[src/rtl/ctrl_pipe_stage_pkg.sv]
// Shared definitions for pipeline stage registers: occupancy width and
// the saturating increment used by the performance counters.
package pipe_pkg;

  localparam int OCC_W = 2;

  // Adds step to value and clamps at 2^cw-1 (cw up to 32).
  function automatic logic [31:0] sat_inc(input logic [31:0] value,
                                          input logic [1:0]  step,
                                          input int          cw);
    logic [32:0] sum;
    logic [32:0] max;
    max = (33'd1 << cw) - 33'd1;
    sum = {1'b0, value} + {31'd0, step};
    return (sum > max) ? max[31:0] : sum[31:0];
  endfunction

endpackage

[src/rtl/ctrl_pipe_stage_if.sv]
// Valid/ready payload bundle between two pipeline stages.
// A beat transfers on a side exactly in a cycle where its valid and ready are both 1;
// valid never waits on ready, and a presented beat stays stable until it transfers.
interface ctrl_pipe_stage_if #(
  parameter int WIDTH = 8
);
  logic             in_valid;
  logic             in_ready;
  logic [WIDTH-1:0] in_data;
  logic             out_valid;
  logic             out_ready;
  logic [WIDTH-1:0] out_data;

  modport master (
    output in_valid, in_data, out_ready,
    input  in_ready, out_valid, out_data
  );

  modport slave (
    input  in_valid, in_data, out_ready,
    output in_ready, out_valid, out_data
  );
endinterface

[src/rtl/ctrl_pipe_stage_sat_counter.sv]
// Saturating event counter with synchronous clear and a 0..3 step.
module sat_counter
  import pipe_pkg::*;
#(
  parameter int CW = 16
) (
  input  logic          clk,
  input  logic          clear,
  input  logic          inc_en,
  input  logic [1:0]    step,
  output logic [CW-1:0] count
);

  always_ff @(posedge clk) begin
    if (clear) begin
      count <= '0;
    end else if (inc_en) begin
      count <= CW'(sat_inc(32'(count), step, CW));
    end
  end

endmodule

[src/rtl/ctrl_pipe_stage.sv]
// Pipeline stage register with valid/ready handshake, optional two-entry skid
// buffer, flush to bubble, and saturating stall / flush-drop counters.
module ctrl_pipe_stage
  import pipe_pkg::*;
#(
  parameter int               WIDTH  = 8,
  parameter logic [WIDTH-1:0] BUBBLE = '0,
  parameter bit               SKID   = 1'b1,
  parameter int               CW     = 16
) (
  input  logic              clk,
  input  logic              reset,
  input  logic              flush,
  ctrl_pipe_stage_if.slave  bus,
  output logic [OCC_W-1:0]  occupancy,
  output logic [CW-1:0]     stall_cnt,
  output logic [CW-1:0]     drop_cnt
);

  logic             m_valid;
  logic [WIDTH-1:0] m_data;
  logic             s_valid;
  logic             in_fire;
  logic             out_fire;
  logic [1:0]       drop_step;

  assign in_fire       = bus.in_valid && bus.in_ready;
  assign out_fire      = m_valid && bus.out_ready;
  assign bus.out_valid = m_valid;
  assign bus.out_data  = m_valid ? m_data : BUBBLE;
  assign occupancy     = OCC_W'(m_valid) + OCC_W'(s_valid);

  generate
    if (SKID) begin : g_skid
      logic [WIDTH-1:0] s_data;

      // in_ready comes only from registered state, so out_ready never reaches it.
      assign bus.in_ready = !reset && !s_valid && !flush;

      always_ff @(posedge clk) begin
        if (reset || flush) begin
          m_valid <= 1'b0;
          s_valid <= 1'b0;
        end else if (!m_valid || bus.out_ready) begin
          if (s_valid) begin
            m_data  <= s_data;
            s_valid <= 1'b0;
          end else begin
            m_valid <= in_fire;
            if (in_fire) m_data <= bus.in_data;
          end
        end else if (in_fire) begin
          s_valid <= 1'b1;
          s_data  <= bus.in_data;
        end
      end
    end else begin : g_single
      assign s_valid      = 1'b0;
      assign bus.in_ready = !reset && (!m_valid || bus.out_ready) && !flush;

      always_ff @(posedge clk) begin
        if (reset || flush) begin
          m_valid <= 1'b0;
        end else if (in_fire) begin
          m_valid <= 1'b1;
          m_data  <= bus.in_data;
        end else if (out_fire) begin
          m_valid <= 1'b0;
        end
      end
    end
  endgenerate

  // An entry leaving through the output in the flush cycle is not a drop.
  assign drop_step = occupancy - OCC_W'(out_fire);

  sat_counter #(.CW(CW)) u_stall_cnt (
    .clk    (clk),
    .clear  (reset),
    .inc_en (m_valid && !bus.out_ready),
    .step   (2'd1),
    .count  (stall_cnt)
  );

  sat_counter #(.CW(CW)) u_drop_cnt (
    .clk    (clk),
    .clear  (reset),
    .inc_en (flush && (drop_step != 2'd0)),
    .step   (drop_step),
    .count  (drop_cnt)
  );

endmodule

[src/flat_wrapper.sv]
// flat-port wrapper written by rule: the top's interface ports become plain ports
module ctrl_pipe_stage_flat import pipe_pkg::*;
#(
  parameter int               WIDTH  = 8,
  parameter logic [WIDTH-1:0] BUBBLE = '0,
  parameter bit               SKID   = 1'b1,
  parameter int               CW     = 16
)
  (clk, reset, flush, occupancy, stall_cnt, drop_cnt, bus_in_valid, bus_in_data, bus_out_ready, bus_in_ready, bus_out_valid, bus_out_data);
  ctrl_pipe_stage_if #(.WIDTH(WIDTH)) bus_i ();
  input  logic clk;
  input  logic reset;
  input  logic flush;
  output logic [OCC_W-1:0] occupancy;
  output logic [CW-1:0] stall_cnt;
  output logic [CW-1:0] drop_cnt;
  input wire logic [$bits(bus_i.in_valid)-1:0] bus_in_valid;
  input wire logic [$bits(bus_i.in_data)-1:0] bus_in_data;
  input wire logic [$bits(bus_i.out_ready)-1:0] bus_out_ready;
  output wire logic [$bits(bus_i.in_ready)-1:0] bus_in_ready;
  output wire logic [$bits(bus_i.out_valid)-1:0] bus_out_valid;
  output wire logic [$bits(bus_i.out_data)-1:0] bus_out_data;
  assign bus_i.in_valid = bus_in_valid;
  assign bus_i.in_data = bus_in_data;
  assign bus_i.out_ready = bus_out_ready;
  assign bus_in_ready = bus_i.in_ready;
  assign bus_out_valid = bus_i.out_valid;
  assign bus_out_data = bus_i.out_data;
  ctrl_pipe_stage #(.WIDTH(WIDTH), .BUBBLE(BUBBLE), .SKID(SKID), .CW(CW)) u_core (.clk(clk), .reset(reset), .flush(flush), .bus(bus_i), .occupancy(occupancy), .stall_cnt(stall_cnt), .drop_cnt(drop_cnt));
endmodule
[config.mk]
export PLATFORM = asap7
export DESIGN_NAME = ctrl_pipe_stage_flat
export DESIGN_NICKNAME = d
export VERILOG_FILES = /design/src/rtl/ctrl_pipe_stage_pkg.sv /design/src/rtl/ctrl_pipe_stage_if.sv /design/src/rtl/ctrl_pipe_stage_sat_counter.sv /design/src/rtl/ctrl_pipe_stage.sv /design/src/flat_wrapper.sv
export SDC_FILE = /design/constraint.sdc
export NUM_CORES = 1
export LEC_CHECK = 0
export BUFFER_PORTS_ARGS = -buffer_cell BUFx2_ASAP7_75t_R
export CAP_MARGIN = 20
export CORE_MARGIN = 0.75
export CORE_UTILIZATION = 60
export CORNER = BC
export DETAILED_ROUTE_END_ITERATION = 10
export PLACE_DENSITY = 0.93
export SLEW_MARGIN = 20
export SYNTH_ARGS = -nofsm -noshare
export SYNTH_HDL_FRONTEND = slang
export SYNTH_SLANG_ARGS = --single-unit
[constraint.sdc]
# times in ps, capacitances in fF
create_clock -name clk -period 640 [get_ports clk]
set_clock_uncertainty 15 [all_clocks]
set_input_delay 32 -clock clk [delete_from_list [all_inputs] [get_ports clk]]
set_output_delay 32 -clock clk [all_outputs]
set_load 10 [all_outputs]
==> results of run 1 <==
-- per-stage QoR --
stage	power, mW	std cells	instance area, um^2	setup slack, ps
CTS	0.239	415	44.2	300
finish	0.239	415	44.2	295
detailed placement	0.169	390	42.0	309
global placement	0.168	390	42.0	317
global route	0.243	415	44.2	284
floorplan	0.164	294	37.8	382
-- layout by cell type, fill, tap and decap left out, drive strengths merged, types with 4 or more instances in the layout --
cell type	synthesis	layout
AND2	6	6
AND3	5	5
AND4	5	5
AO21	18	18
AOI21	23	23
AOI211	4	4
BUF	18	80
DFFHQN	50	50
INV	40	41
NAND2	12	12
NOR2	26	26
OA21	5	5
OA211	17	17
OAI21	8	8
OR2	11	11
OR3	13	13
OR4	10	10
OR5	6	6
XNOR2	10	10
-- worst max-delay path by stage --
stage | end | from | cells after the start | slack, ps
final | u_core.u_drop_cnt.count[4]$_SDFFE_PP0P_ | u_core.s_valid$_SDFFE_PP0P_ | 7 | 295
after global routing | u_core.u_drop_cnt.count[3]$_SDFFE_PP0P_ | u_core.s_valid$_SDFFE_PP0P_ | 7 | 284
after CTS | u_core.u_drop_cnt.count[4]$_SDFFE_PP0P_ | u_core.s_valid$_SDFFE_PP0P_ | 7 | 300
after detailed placement | u_core.u_drop_cnt.count[4]$_SDFFE_PP0P_ | u_core.s_valid$_SDFFE_PP0P_ | 7 | 309
after global placement | u_core.u_drop_cnt.count[1]$_SDFFE_PP0P_ | u_core.s_valid$_SDFFE_PP0P_ | 7 | 317
after floorplan | u_core.u_drop_cnt.count[0]$_SDFFE_PP0P_ | u_core.u_drop_cnt.count[0]$_SDFFE_PP0P_ | 9 | 382
-- state kept, by name (all words and copies together), names as in the netlist --
register                  cells
u_core.g_skid.s_data          8
u_core.s_valid                1
u_core.bus.out_valid          1
u_core.u_drop_cnt.count      16
u_core.u_stall_cnt.count     16
u_core.m_data                 8
-- cell families after synthesis --
kind of cell,after synthesis
fa+ha+maj,1
xor+xnor,11
flops,50
buf+inv,58
simple gates,95
compound gates,79
-- cell type report --
type,count,area share
Inverter,40,0.0396
Sequential cell,50,0.330
Tap cell,58,0.0383
Clock buffer,7,0.0188
Clock inverter,1,0.00165
Multi-Input combinational cell,186,0.451
Timing Repair Buffer,73,0.120
-- critical path: stages (launching register included) --
cell and delay (ps):
DFFHQNx1_ASAP7_75t_R 101, OR3x1_ASAP7_75t_R 45, INVx1_ASAP7_75t_R 14, FAx1_ASAP7_75t_R 19
OR2x2_ASAP7_75t_R 24, OR4x1_ASAP7_75t_R 46, OR3x1_ASAP7_75t_R 49, AOI21x1_ASAP7_75t_R 13
-- layer usage --
layer / part of all wire / wire length [um] / vias to the layer above
M7: 0 / 0 / -
M6: 0 / 0 / 0
M5: 0.043 / 28 / 0
M4: 0.079 / 52 / 37
M3: 0.49 / 323 / 146
M2: 0.38 / 250 / 1426
M1: - / - / 1118
-- cell usage after synthesis --
master,number,area [um^2]
DFFHQNx1_ASAP7_75t_R,50,14.6
INVx1_ASAP7_75t_R,40,1.75
NOR2x1_ASAP7_75t_R,26,2.27
AOI21x1_ASAP7_75t_R,23,2.68
AO21x1_ASAP7_75t_R,18,1.57
OA211x2_ASAP7_75t_R,17,1.98
OR3x1_ASAP7_75t_R,13,1.14
BUFx2_ASAP7_75t_R,12,0.875
NAND2x1_ASAP7_75t_R,12,1.05
OR2x2_ASAP7_75t_R,11,0.962
XNOR2x2_ASAP7_75t_R,10,1.60
OR4x1_ASAP7_75t_R,9,0.919
OAI21x1_ASAP7_75t_R,8,0.933
AND2x2_ASAP7_75t_R,6,0.525
OR5x1_ASAP7_75t_R,6,0.700
AND3x1_ASAP7_75t_R,5,0.437
AND4x1_ASAP7_75t_R,5,0.510
OA21x2_ASAP7_75t_R,5,0.510
AOI211x1_ASAP7_75t_R,4,0.700
BUFx3_ASAP7_75t_R,4,0.350
AOI221x1_ASAP7_75t_R,2,0.408
BUFx6f_ASAP7_75t_R,2,0.292
AO31x2_ASAP7_75t_R,1,0.233
FAx1_ASAP7_75t_R,1,0.204
NOR3x1_ASAP7_75t_R,1,0.160
OAI22x1_ASAP7_75t_R,1,0.146
OR4x2_ASAP7_75t_R,1,0.117
XOR2x2_ASAP7_75t_R,1,0.160
-- power by group through the flow --
stage | combinational [mW] | sequential (mW) | clock (mW)
after floorplan | 0.0240 | 0.140 | 0
after global placement | 0.0270 | 0.141 | 0
after detailed placement | 0.0274 | 0.142 | 0
after CTS | 0.0297 | 0.137 | 0.0720
after global routing | 0.0309 | 0.137 | 0.0751
final | 0.0298 | 0.137 | 0.0718
==> flow_summary.yaml, run 1 <==
logic_synthesis:
  synth_fa_ha_area_frac: 0.00540
  compound_cell_area_share_of_the_yosys_netlist: 0.243
  postSynthCellCount: 294
  syn_nets: 308
  synth_sequential_area_ratio: 0.386
  syn-cell-area_um2: 37.8
  synth_simple_gate_area_frac: 0.233
  synth_seq_cells: 50
  synthesis.yosys.warnings: 1
  yosys.area_share.xor_xnor: 0.0467
  combinational_family_with_the_most_area_after_synthesis: "compound AO/OA/AOI/OAI gates"
  post_synth_cell_types: 28
  syn_avg_cell_area_um2: 0.128
critical_path:
  critical_path.reg2reg.startpoint: "u_core.s_valid$_SDFFE_PP0P_"
  worst-endpoint-required_ps: 656
  worstRegToRegCells: 7
  cp-start-kind: "flop"
  critPathMaxFanout: 26
  cp_data_arrival_time_ps: 361
  reg_to_reg_setup_timing_slack_ps: 295
  worst-setup-path-type: "flop to flop"
  worstReg2RegEnd: "u_core.u_drop_cnt.count[4]$_SDFFE_PP0P_"
  worstSetupEndpointType: "flop"
clock_network:
  cts_tree: "done"
  post-cts-setup-buffers: 0
  tritoncts.num_buffers: 5
  cts.path.max_buffers: 2
  clock_latency_on_the_worst_skew_pair_ps: 43
  htree_num_levels: 2
  gates_resized_cts_repair: 0
  cts.hold.buffers_added: 17
  cts.reportedPaths.clkPinSlew_ps: 35
  num_clock_sinks: 50
  ctsRootBufferMaster: "BUFx2_ASAP7_75t_R"
floorplan:
  die_width_um: 9.43
  fp.dieH_um: 9.43
  coreArea_um2: 61.7
  fp.dieArea_um2: 89.0
  start_util: 0.612
  boundaryPins: 57
  placement_rows: 29
pwr:
  cellPowerDensity_nw_per_um2: 5400
  power.net_switching_uw: 62.4
  sequentialPowerShare: 0.574
  power.switching_fraction: 0.261
  clkPwrFrac: 0.301
  internal-power_uw: 176
  comb_power_share: 0.125
  vdd_ir_drop_max_uv: 1430
  static-leakage-power_nw: 26.7
layout:
  drive_above_1_share: 0.373
  final_net_count: 370
  multi_input_comb_area_um2: 19.9
  n_antenna_cell: 0
  filler_cells_inserted: 311
  finished_core_util: 0.716
  area.sequential_um2: 14.6
  synthToLayoutAreaGrowth_pct: 16.9
timing:
  worst_pin_slew_ps: 159
  finalSetupViolCount: 0
  finalHoldWorstSlack_ps: 4.61
  rsz0062_at_grt: "false"
  slew_viol_final: 0
  period_minus_slack_ps: 345
  final.period_utilization: 0.539
  aggregate_negative_setup_slack_ps: 0
  max_frequency_ghz: 2.90
  finalHoldViolations: 0
  maxSlewHeadroom: 0.503
global_route:
  global_route_wire_length_before_repair_um: 1090
  grt_m4_usage: 0.0310
  first_global_vias: 2574
  grt.m2_usage: 0.206
  grt.overflow.total: 0
  global_route.usage.total: 0.0939
  grt_start_max_net_pins: 27
  gr-max-usage-layer: "M2"
  grt_use_m3: 0.185
hold_path:
  min_delay_path_depth: 3
  min_from: "bus_out_ready"
  worst_hold_path_type: "input pin to flop"
  worstHoldEndpoint: "u_core.s_valid$_SDFFE_PP0P_"
placed_design:
  last_weighted_congestion_value_of_the_routability_driven_placer: 0.560
  detailed_place_hpwl_um: 478
  io_buffers: 56
routing:
  drtAntennaViolNets: 0
  first_pass_iters: 3
  wl_um: 655
  vias: 2727
  drt_iter0_drc: 17
  drc: 0
  wl_per_cell_um: 1.58
  viasPerCell: 6.57
run_status:
  status: "completed"
run:
  maxCapViolations: 0
No activity file was read; power rests on OpenSTA's default activity.
==> run 2: changes to the inputs <==
Settings changed: CORE_UTILIZATION 60 to 50, PLACE_DENSITY 0.93 to 0.84.
Clock period 640 ps to 310 ps, I/O delays scaled along.
==> run 2 against run 1 <==
Against the previous run:
- non-clock buffer count is 18 higher
- flip-flop and latch count is the same
- via count increased by 3.4%
- first-iteration DRC count increased to 2.9 times the previous value
- power increased by 110%
- critical path type unchanged
- largest cell class unchanged
- highest routed layer unchanged
==> flow_summary.yaml, run 2 (synthesis gave the netlist of run 1 again) <==
run_status:
  status: "completed"
global_route:
  global_route.usage.total: 0.0837
  grt.overflow.total: 0
  first_global_vias: 2706
  global_route_wire_length_before_repair_um: 1130
  grt_start_max_net_pins: 25
clock_network:
  cts_tree: "done"
  num_clock_sinks: 50
  cts.path.max_buffers: 2
  ctsRootBufferMaster: "BUFx2_ASAP7_75t_R"
  htree_num_levels: 2
  gates_resized_cts_repair: 0
  clock_latency_on_the_worst_skew_pair_ps: 43
  post-cts-setup-buffers: 0
  cts.reportedPaths.clkPinSlew_ps: 32
  tritoncts.num_buffers: 5
routing:
  viasPerCell: 6.45
  drt-m2-wl_um: 262
  detailroute.wirelength.m3_um: 333
  drtAntennaViolNets: 0
  wl_um: 676
  first_pass_iters: 3
  m4_length_um: 51
  drc: 0
  vias: 2820
  wl_per_cell_um: 1.55
  drt_iter0_drc: 50
pwr:
  cellPowerDensity_nw_per_um2: 11000
  vdd_ir_drop_max_uv: 2950
  static-leakage-power_nw: 27.8
  post-layout-total-power_uw: 503
critical_path:
  worst-endpoint-required_ps: 325
  critical_path.reg2reg.startpoint: "u_core.bus.out_valid$_SDFFE_PP0P_"
  timing.critical_path.to: "u_core.u_drop_cnt.count[3]$_SDFFE_PP0P_"
  cp_data_arrival_time_ps: 290
  critPathLaunch: "u_core.bus.out_valid$_SDFFE_PP0P_"
  cp-start-kind: "flop"
  reg_to_reg_setup_timing_slack_ps: 35
  worstRegToRegCells: 7
  worstSetupEndpointType: "flop"
  worst-setup-path-type: "flop to flop"
  critPathMaxFanout: 8
  worstReg2RegEnd: "u_core.u_drop_cnt.count[3]$_SDFFE_PP0P_"
run:
  maxCapViolations: 0
layout:
  multi_input_comb_area_um2: 19.9
  drive_above_1_share: 0.403
  n_antenna_cell: 0
  largest_registers_ranked_by_flip_flop_count: "u_core.u_drop_cnt.count (16), u_core.u_stall_cnt.count (16)"
  mostFrequentLayoutCells: "BUFx2_ASAP7_75t_R (93), DFFHQNx1_ASAP7_75t_R (50), INVx1_ASAP7_75t_R (40)"
  final_net_count: 388
  synthToLayoutAreaGrowth_pct: 20.8
  area.sequential_um2: 14.6
  finished_core_util: 0.631
  filler_cells_inserted: 382
  leading_cell_type_in_the_layout_fill_and_taps_excluded: "BUFx2_ASAP7_75t_R"
  post_layout_nonfiller_instances: 437
timing:
  finalHoldViolations: 0
  worst_pin_slew_ps: 105
  finalSetupViolCount: 0
  maxSlewHeadroom: 0.673
  aggregate_negative_setup_slack_ps: 0
  rsz0062_at_grt: "false"
  max_frequency_ghz: 3.64
  final.period_utilization: 0.887
  slew_viol_final: 0
  period_minus_slack_ps: 275
floorplan:
  coreArea_um2: 72.3
  fp.dieH_um: 10.2
  boundaryPins: 57
  die_width_um: 10.2
  placement_rows: 31
  fp.dieArea_um2: 104
  start_util: 0.522
placed_design:
  place_inst: 397
  detailed_place_hpwl_um: 487
  last_weighted_congestion_value_of_the_routability_driven_placer: 0.530
  io_buffers: 56
hold_path:
  worst_hold_path_type: "input pin to flop"
## run 2: cell count changes in the layout (fill, tap and decap cells not counted)
cell	before	now
BUFx2_ASAP7_75t_R	78	93
BUFx3_ASAP7_75t_R	0	3
## run 2: cell type report
cell class,count,share of cell area
tap,62,0.0396
multi-input combinational,186,0.437
sequential,50,0.319
timing repair buffer,91,0.146
clock buffer,7,0.0182
inverter,40,0.0383
clock inverter,1,0.00160
## run 2: per-stage QoR
stage	setup slack (ps)	cell area [um^2]	hold slack [ps]
after floorplan	51.7	37.8	4.08
after detailed placement	42.7	42.4	18.0
final	34.9	45.7	1.38
after global placement	48.1	42.4	17.5
after CTS	36.9	45.7	0.776
after global routing	26.3	45.7	0.322
## run 2: power breakdown
part | leakage [nW] | total, mW | switching (mW) | internal [mW]
sequential | 7.89 | 0.281 | 0.0133 | 0.268
combinational | 19.2 | 0.0743 | 0.0379 | 0.0364
clock | 0.723 | 0.148 | 0.0796 | 0.0680
total | 27.8 | 0.503 | 0.131 | 0.372
## run 2: timing repair
item                                   4_1_cts  5_1_grt
setup endpoints to repair                    0        0
hold buffers                                32        0
endpoints found under the hold margin       32        0
## run 2: worst min-delay path by stage
stage | start | endpoint | slack, ps | cells past startpoint
after floorplan | bus_in_data[0] | u_core.g_skid.s_data[0]$_DFFE_PP_ | 4 | 1
after CTS | bus_in_valid | u_core.s_valid$_SDFFE_PP0P_ | 0.8 | 4
after global placement | bus_in_data[6] | u_core.g_skid.s_data[6]$_DFFE_PP_ | 17 | 2
final | bus_in_valid | u_core.s_valid$_SDFFE_PP0P_ | 1 | 4
after detailed placement | bus_in_data[7] | u_core.g_skid.s_data[7]$_DFFE_PP_ | 18 | 2
after global routing | bus_in_valid | u_core.s_valid$_SDFFE_PP0P_ | 0.3 | 4
## run 2: worst max-delay path: stages (launching register included)
cell                  delay, ps
DFFHQNx1_ASAP7_75t_R         50
OAI21x1_ASAP7_75t_R          25
AND3x1_ASAP7_75t_R           24
FAx1_ASAP7_75t_R             17
OR2x2_ASAP7_75t_R            24
OR4x1_ASAP7_75t_R            45
OR3x1_ASAP7_75t_R            47
AOI21x1_ASAP7_75t_R          13
## run 2: layer usage
layer	part of all wire	track usage
M2	0.39	0.182
M4	0.075	0.0290
M5	0.043	0.0269
M6	0	0
M7	0	0
M3	0.49	0.170
==> run 3: changes to the inputs <==
Settings changed: CORE_UTILIZATION 50 to 62, CTS_BUF_LIST set to BUFx4_ASAP7_75t_R, PLACE_DENSITY 0.84 to 0.95.
Clock period 310 ps to 350 ps, I/O delays scaled along.
==> run 3 against run 2 <==
Against the previous run:
- first-iteration DRC count shrank 18%
- clock power decreased by 24%
- flip-flop and latch count stayed put
- die area decreased by 17%
- critical endpoint is now u_core.u_drop_cnt.count[1]$_SDFFE_PP0P_
- design area decreased by 1.1%
- cell count down 1.8%
- power decreased by 15%
- largest cell class unchanged
- worst hold slack got worse by 1.1 ps
- worst setup slack better by 37 ps
==> flow_summary.yaml, run 3 (synthesis gave the netlist of run 1 again) <==
critical_path:
  worst-endpoint-required_ps: 365
  critPathMaxFanout: 8
  critical_path.reg2reg.startpoint: "u_core.bus.out_valid$_SDFFE_PP0P_"
  cp_data_arrival_time_ps: 293
  worstRegToRegCells: 7
  reg_to_reg_setup_timing_slack_ps: 72
  worstReg2RegEnd: "u_core.u_drop_cnt.count[1]$_SDFFE_PP0P_"
  worst-setup-path-type: "flop to flop"
  worstSetupEndpointType: "flop"
  cp-start-kind: "flop"
layout:
  leading_cell_type_in_the_layout_fill_and_taps_excluded: "BUFx2_ASAP7_75t_R"
  multi_input_comb_area_um2: 19.9
  n_antenna_cell: 0
  mostFrequentLayoutCells: "BUFx2_ASAP7_75t_R (87), DFFHQNx1_ASAP7_75t_R (50), INVx1_ASAP7_75t_R (40)"
  area.sequential_um2: 14.6
  final_net_count: 386
  synthToLayoutAreaGrowth_pct: 19.5
  largest_registers_ranked_by_flip_flop_count: "u_core.u_drop_cnt.count (16), u_core.u_stall_cnt.count (16)"
  drive_above_1_share: 0.399
  filler_cells_inserted: 264
  post_layout_nonfiller_instances: 429
timing:
  period_minus_slack_ps: 278
  max_frequency_ghz: 3.60
  slew_viol_final: 0
  finalHoldViolations: 0
  finalSetupViolCount: 0
  rsz0062_at_grt: "false"
  aggregate_negative_setup_slack_ps: 0
  final.period_utilization: 0.794
  worst_pin_slew_ps: 102
  maxSlewHeadroom: 0.681
clock_network:
  cts.reportedPaths.clkPinSlew_ps: 24
  tritoncts.num_buffers: 5
  cts_tree: "done"
  gates_resized_cts_repair: 0
  ctsRootBufferMaster: "BUFx4_ASAP7_75t_R"
  cts.path.max_buffers: 2
  cts.hold.buffers_added: 31
  num_clock_sinks: 50
  post-cts-setup-buffers: 0
  htree_num_levels: 2
  clock_latency_on_the_worst_skew_pair_ps: 44
hold_path:
  worstHoldEndpoint: "u_core.s_valid$_SDFFE_PP0P_"
  min_delay_path_depth: 4
  worst_hold_path_type: "input pin to flop"
  min_from: "bus_out_ready"
pwr:
  cellPowerDensity_nw_per_um2: 9440
  vdd_ir_drop_max_uv: 2930
  static-leakage-power_nw: 27.5
routing:
  wl_um: 677
  drt_iter0_drc: 41
  viasPerCell: 6.72
  vias: 2881
  drtAntennaViolNets: 0
  first_pass_iters: 3
  wl_per_cell_um: 1.58
  drc: 0
floorplan:
  coreArea_um2: 58.8
  placement_rows: 28
  fp.dieArea_um2: 86.6
  fp.dieH_um: 9.31
  start_util: 0.643
  die_width_um: 9.31
  boundaryPins: 57
global_route:
  global_route.usage.total: 0.100
  grt_start_max_net_pins: 25
  global_route_wire_length_before_repair_um: 1180
  first_global_vias: 2839
  grt.overflow.total: 0
run_status:
  status: "completed"
placed_design:
  io_buffers: 56
  place_inst: 390
  last_weighted_congestion_value_of_the_routability_driven_placer: 0.560
  detailed_place_hpwl_um: 474
run:
  maxCapViolations: 0
==> run 3: cell count changes in the layout (fill, tap and decap cells not counted) <==
| cell | previous run | this run |
|---|---|---|
| BUFx3_ASAP7_75t_R | 3 | 2 |
| INVx5_ASAP7_75t_R | 0 | 1 |
| BUFx12_ASAP7_75t_R | 2 | 0 |
| BUFx2_ASAP7_75t_R | 93 | 87 |
| INVx2_ASAP7_75t_R | 0 | 2 |
| BUFx4_ASAP7_75t_R | 0 | 5 |
| INVx3_ASAP7_75t_R | 1 | 0 |
==> run 3: worst max-delay path by stage <==
stage / start / end
CTS: u_core.bus.out_valid$_SDFFE_PP0P_ / u_core.u_drop_cnt.count[5]$_SDFFE_PP0P_
floorplan: u_core.u_drop_cnt.count[0]$_SDFFE_PP0P_ / u_core.u_drop_cnt.count[0]$_SDFFE_PP0P_
finish: u_core.bus.out_valid$_SDFFE_PP0P_ / u_core.u_drop_cnt.count[1]$_SDFFE_PP0P_
global route: u_core.bus.out_valid$_SDFFE_PP0P_ / u_core.u_drop_cnt.count[1]$_SDFFE_PP0P_
global placement: u_core.bus.out_valid$_SDFFE_PP0P_ / u_core.u_drop_cnt.count[1]$_SDFFE_PP0P_
detailed placement: u_core.bus.out_valid$_SDFFE_PP0P_ / u_core.u_drop_cnt.count[5]$_SDFFE_PP0P_
==> run 3: metal layers <==
metal	vias up	wire length [um]	GRT usage
M1	1150	-	-
M2	1507	240	0.217
M3	187	349	0.216
M4	37	64	0.0253
M5	0	22	0.0256
M6	0	0	0
M7	-	0	0
==> run 3: metrics by stage <==
stage	util	power, mW	instance area (um^2)	hold WS [ps]	setup slack (ps)
2_1_floorplan	-	0.300	37.8	6.08	91.7
3_3_place_gp	0.717	0.308	42.2	19.6	89.3
3_5_place_dp	0.717	0.309	42.2	19.6	82.2
4_1_cts	0.768	0.426	45.1	0.852	75.9
5_1_grt	0.768	0.435	45.1	3.46	67.5
6_report	0.768	0.426	45.1	0.249	72.3
==> run 3: final cells by class <==
| type | count | area share |
|---|---|---|
| multi-input cells | 186 | 0.442 |
| flip-flops and latches | 50 | 0.323 |
| repair buffers | 89 | 0.144 |
| inverters | 40 | 0.0388 |
| well taps | 56 | 0.0362 |
| clock buffers | 5 | 0.0113 |
| clock inverters | 3 | 0.00484 |
==> run 3: worst max-delay path, stage by stage, from the launching register on <==
cell and delay [ps]:
DFFHQNx1_ASAP7_75t_R 48, OAI21x1_ASAP7_75t_R 26, AND3x1_ASAP7_75t_R 24, FAx1_ASAP7_75t_R 18, OR2x2_ASAP7_75t_R 24, OR4x1_ASAP7_75t_R 46
OR3x1_ASAP7_75t_R 47, AOI21x1_ASAP7_75t_R 12
==> run 3: report_power, final <==
part           leakage (nW)  internal [mW]  switching [mW]  total, mW
clock                 0.527         0.0389          0.0729      0.112
combinational          19.1         0.0319          0.0337     0.0656
sequential             7.89          0.237          0.0119      0.249
total                  27.5          0.308           0.118      0.426
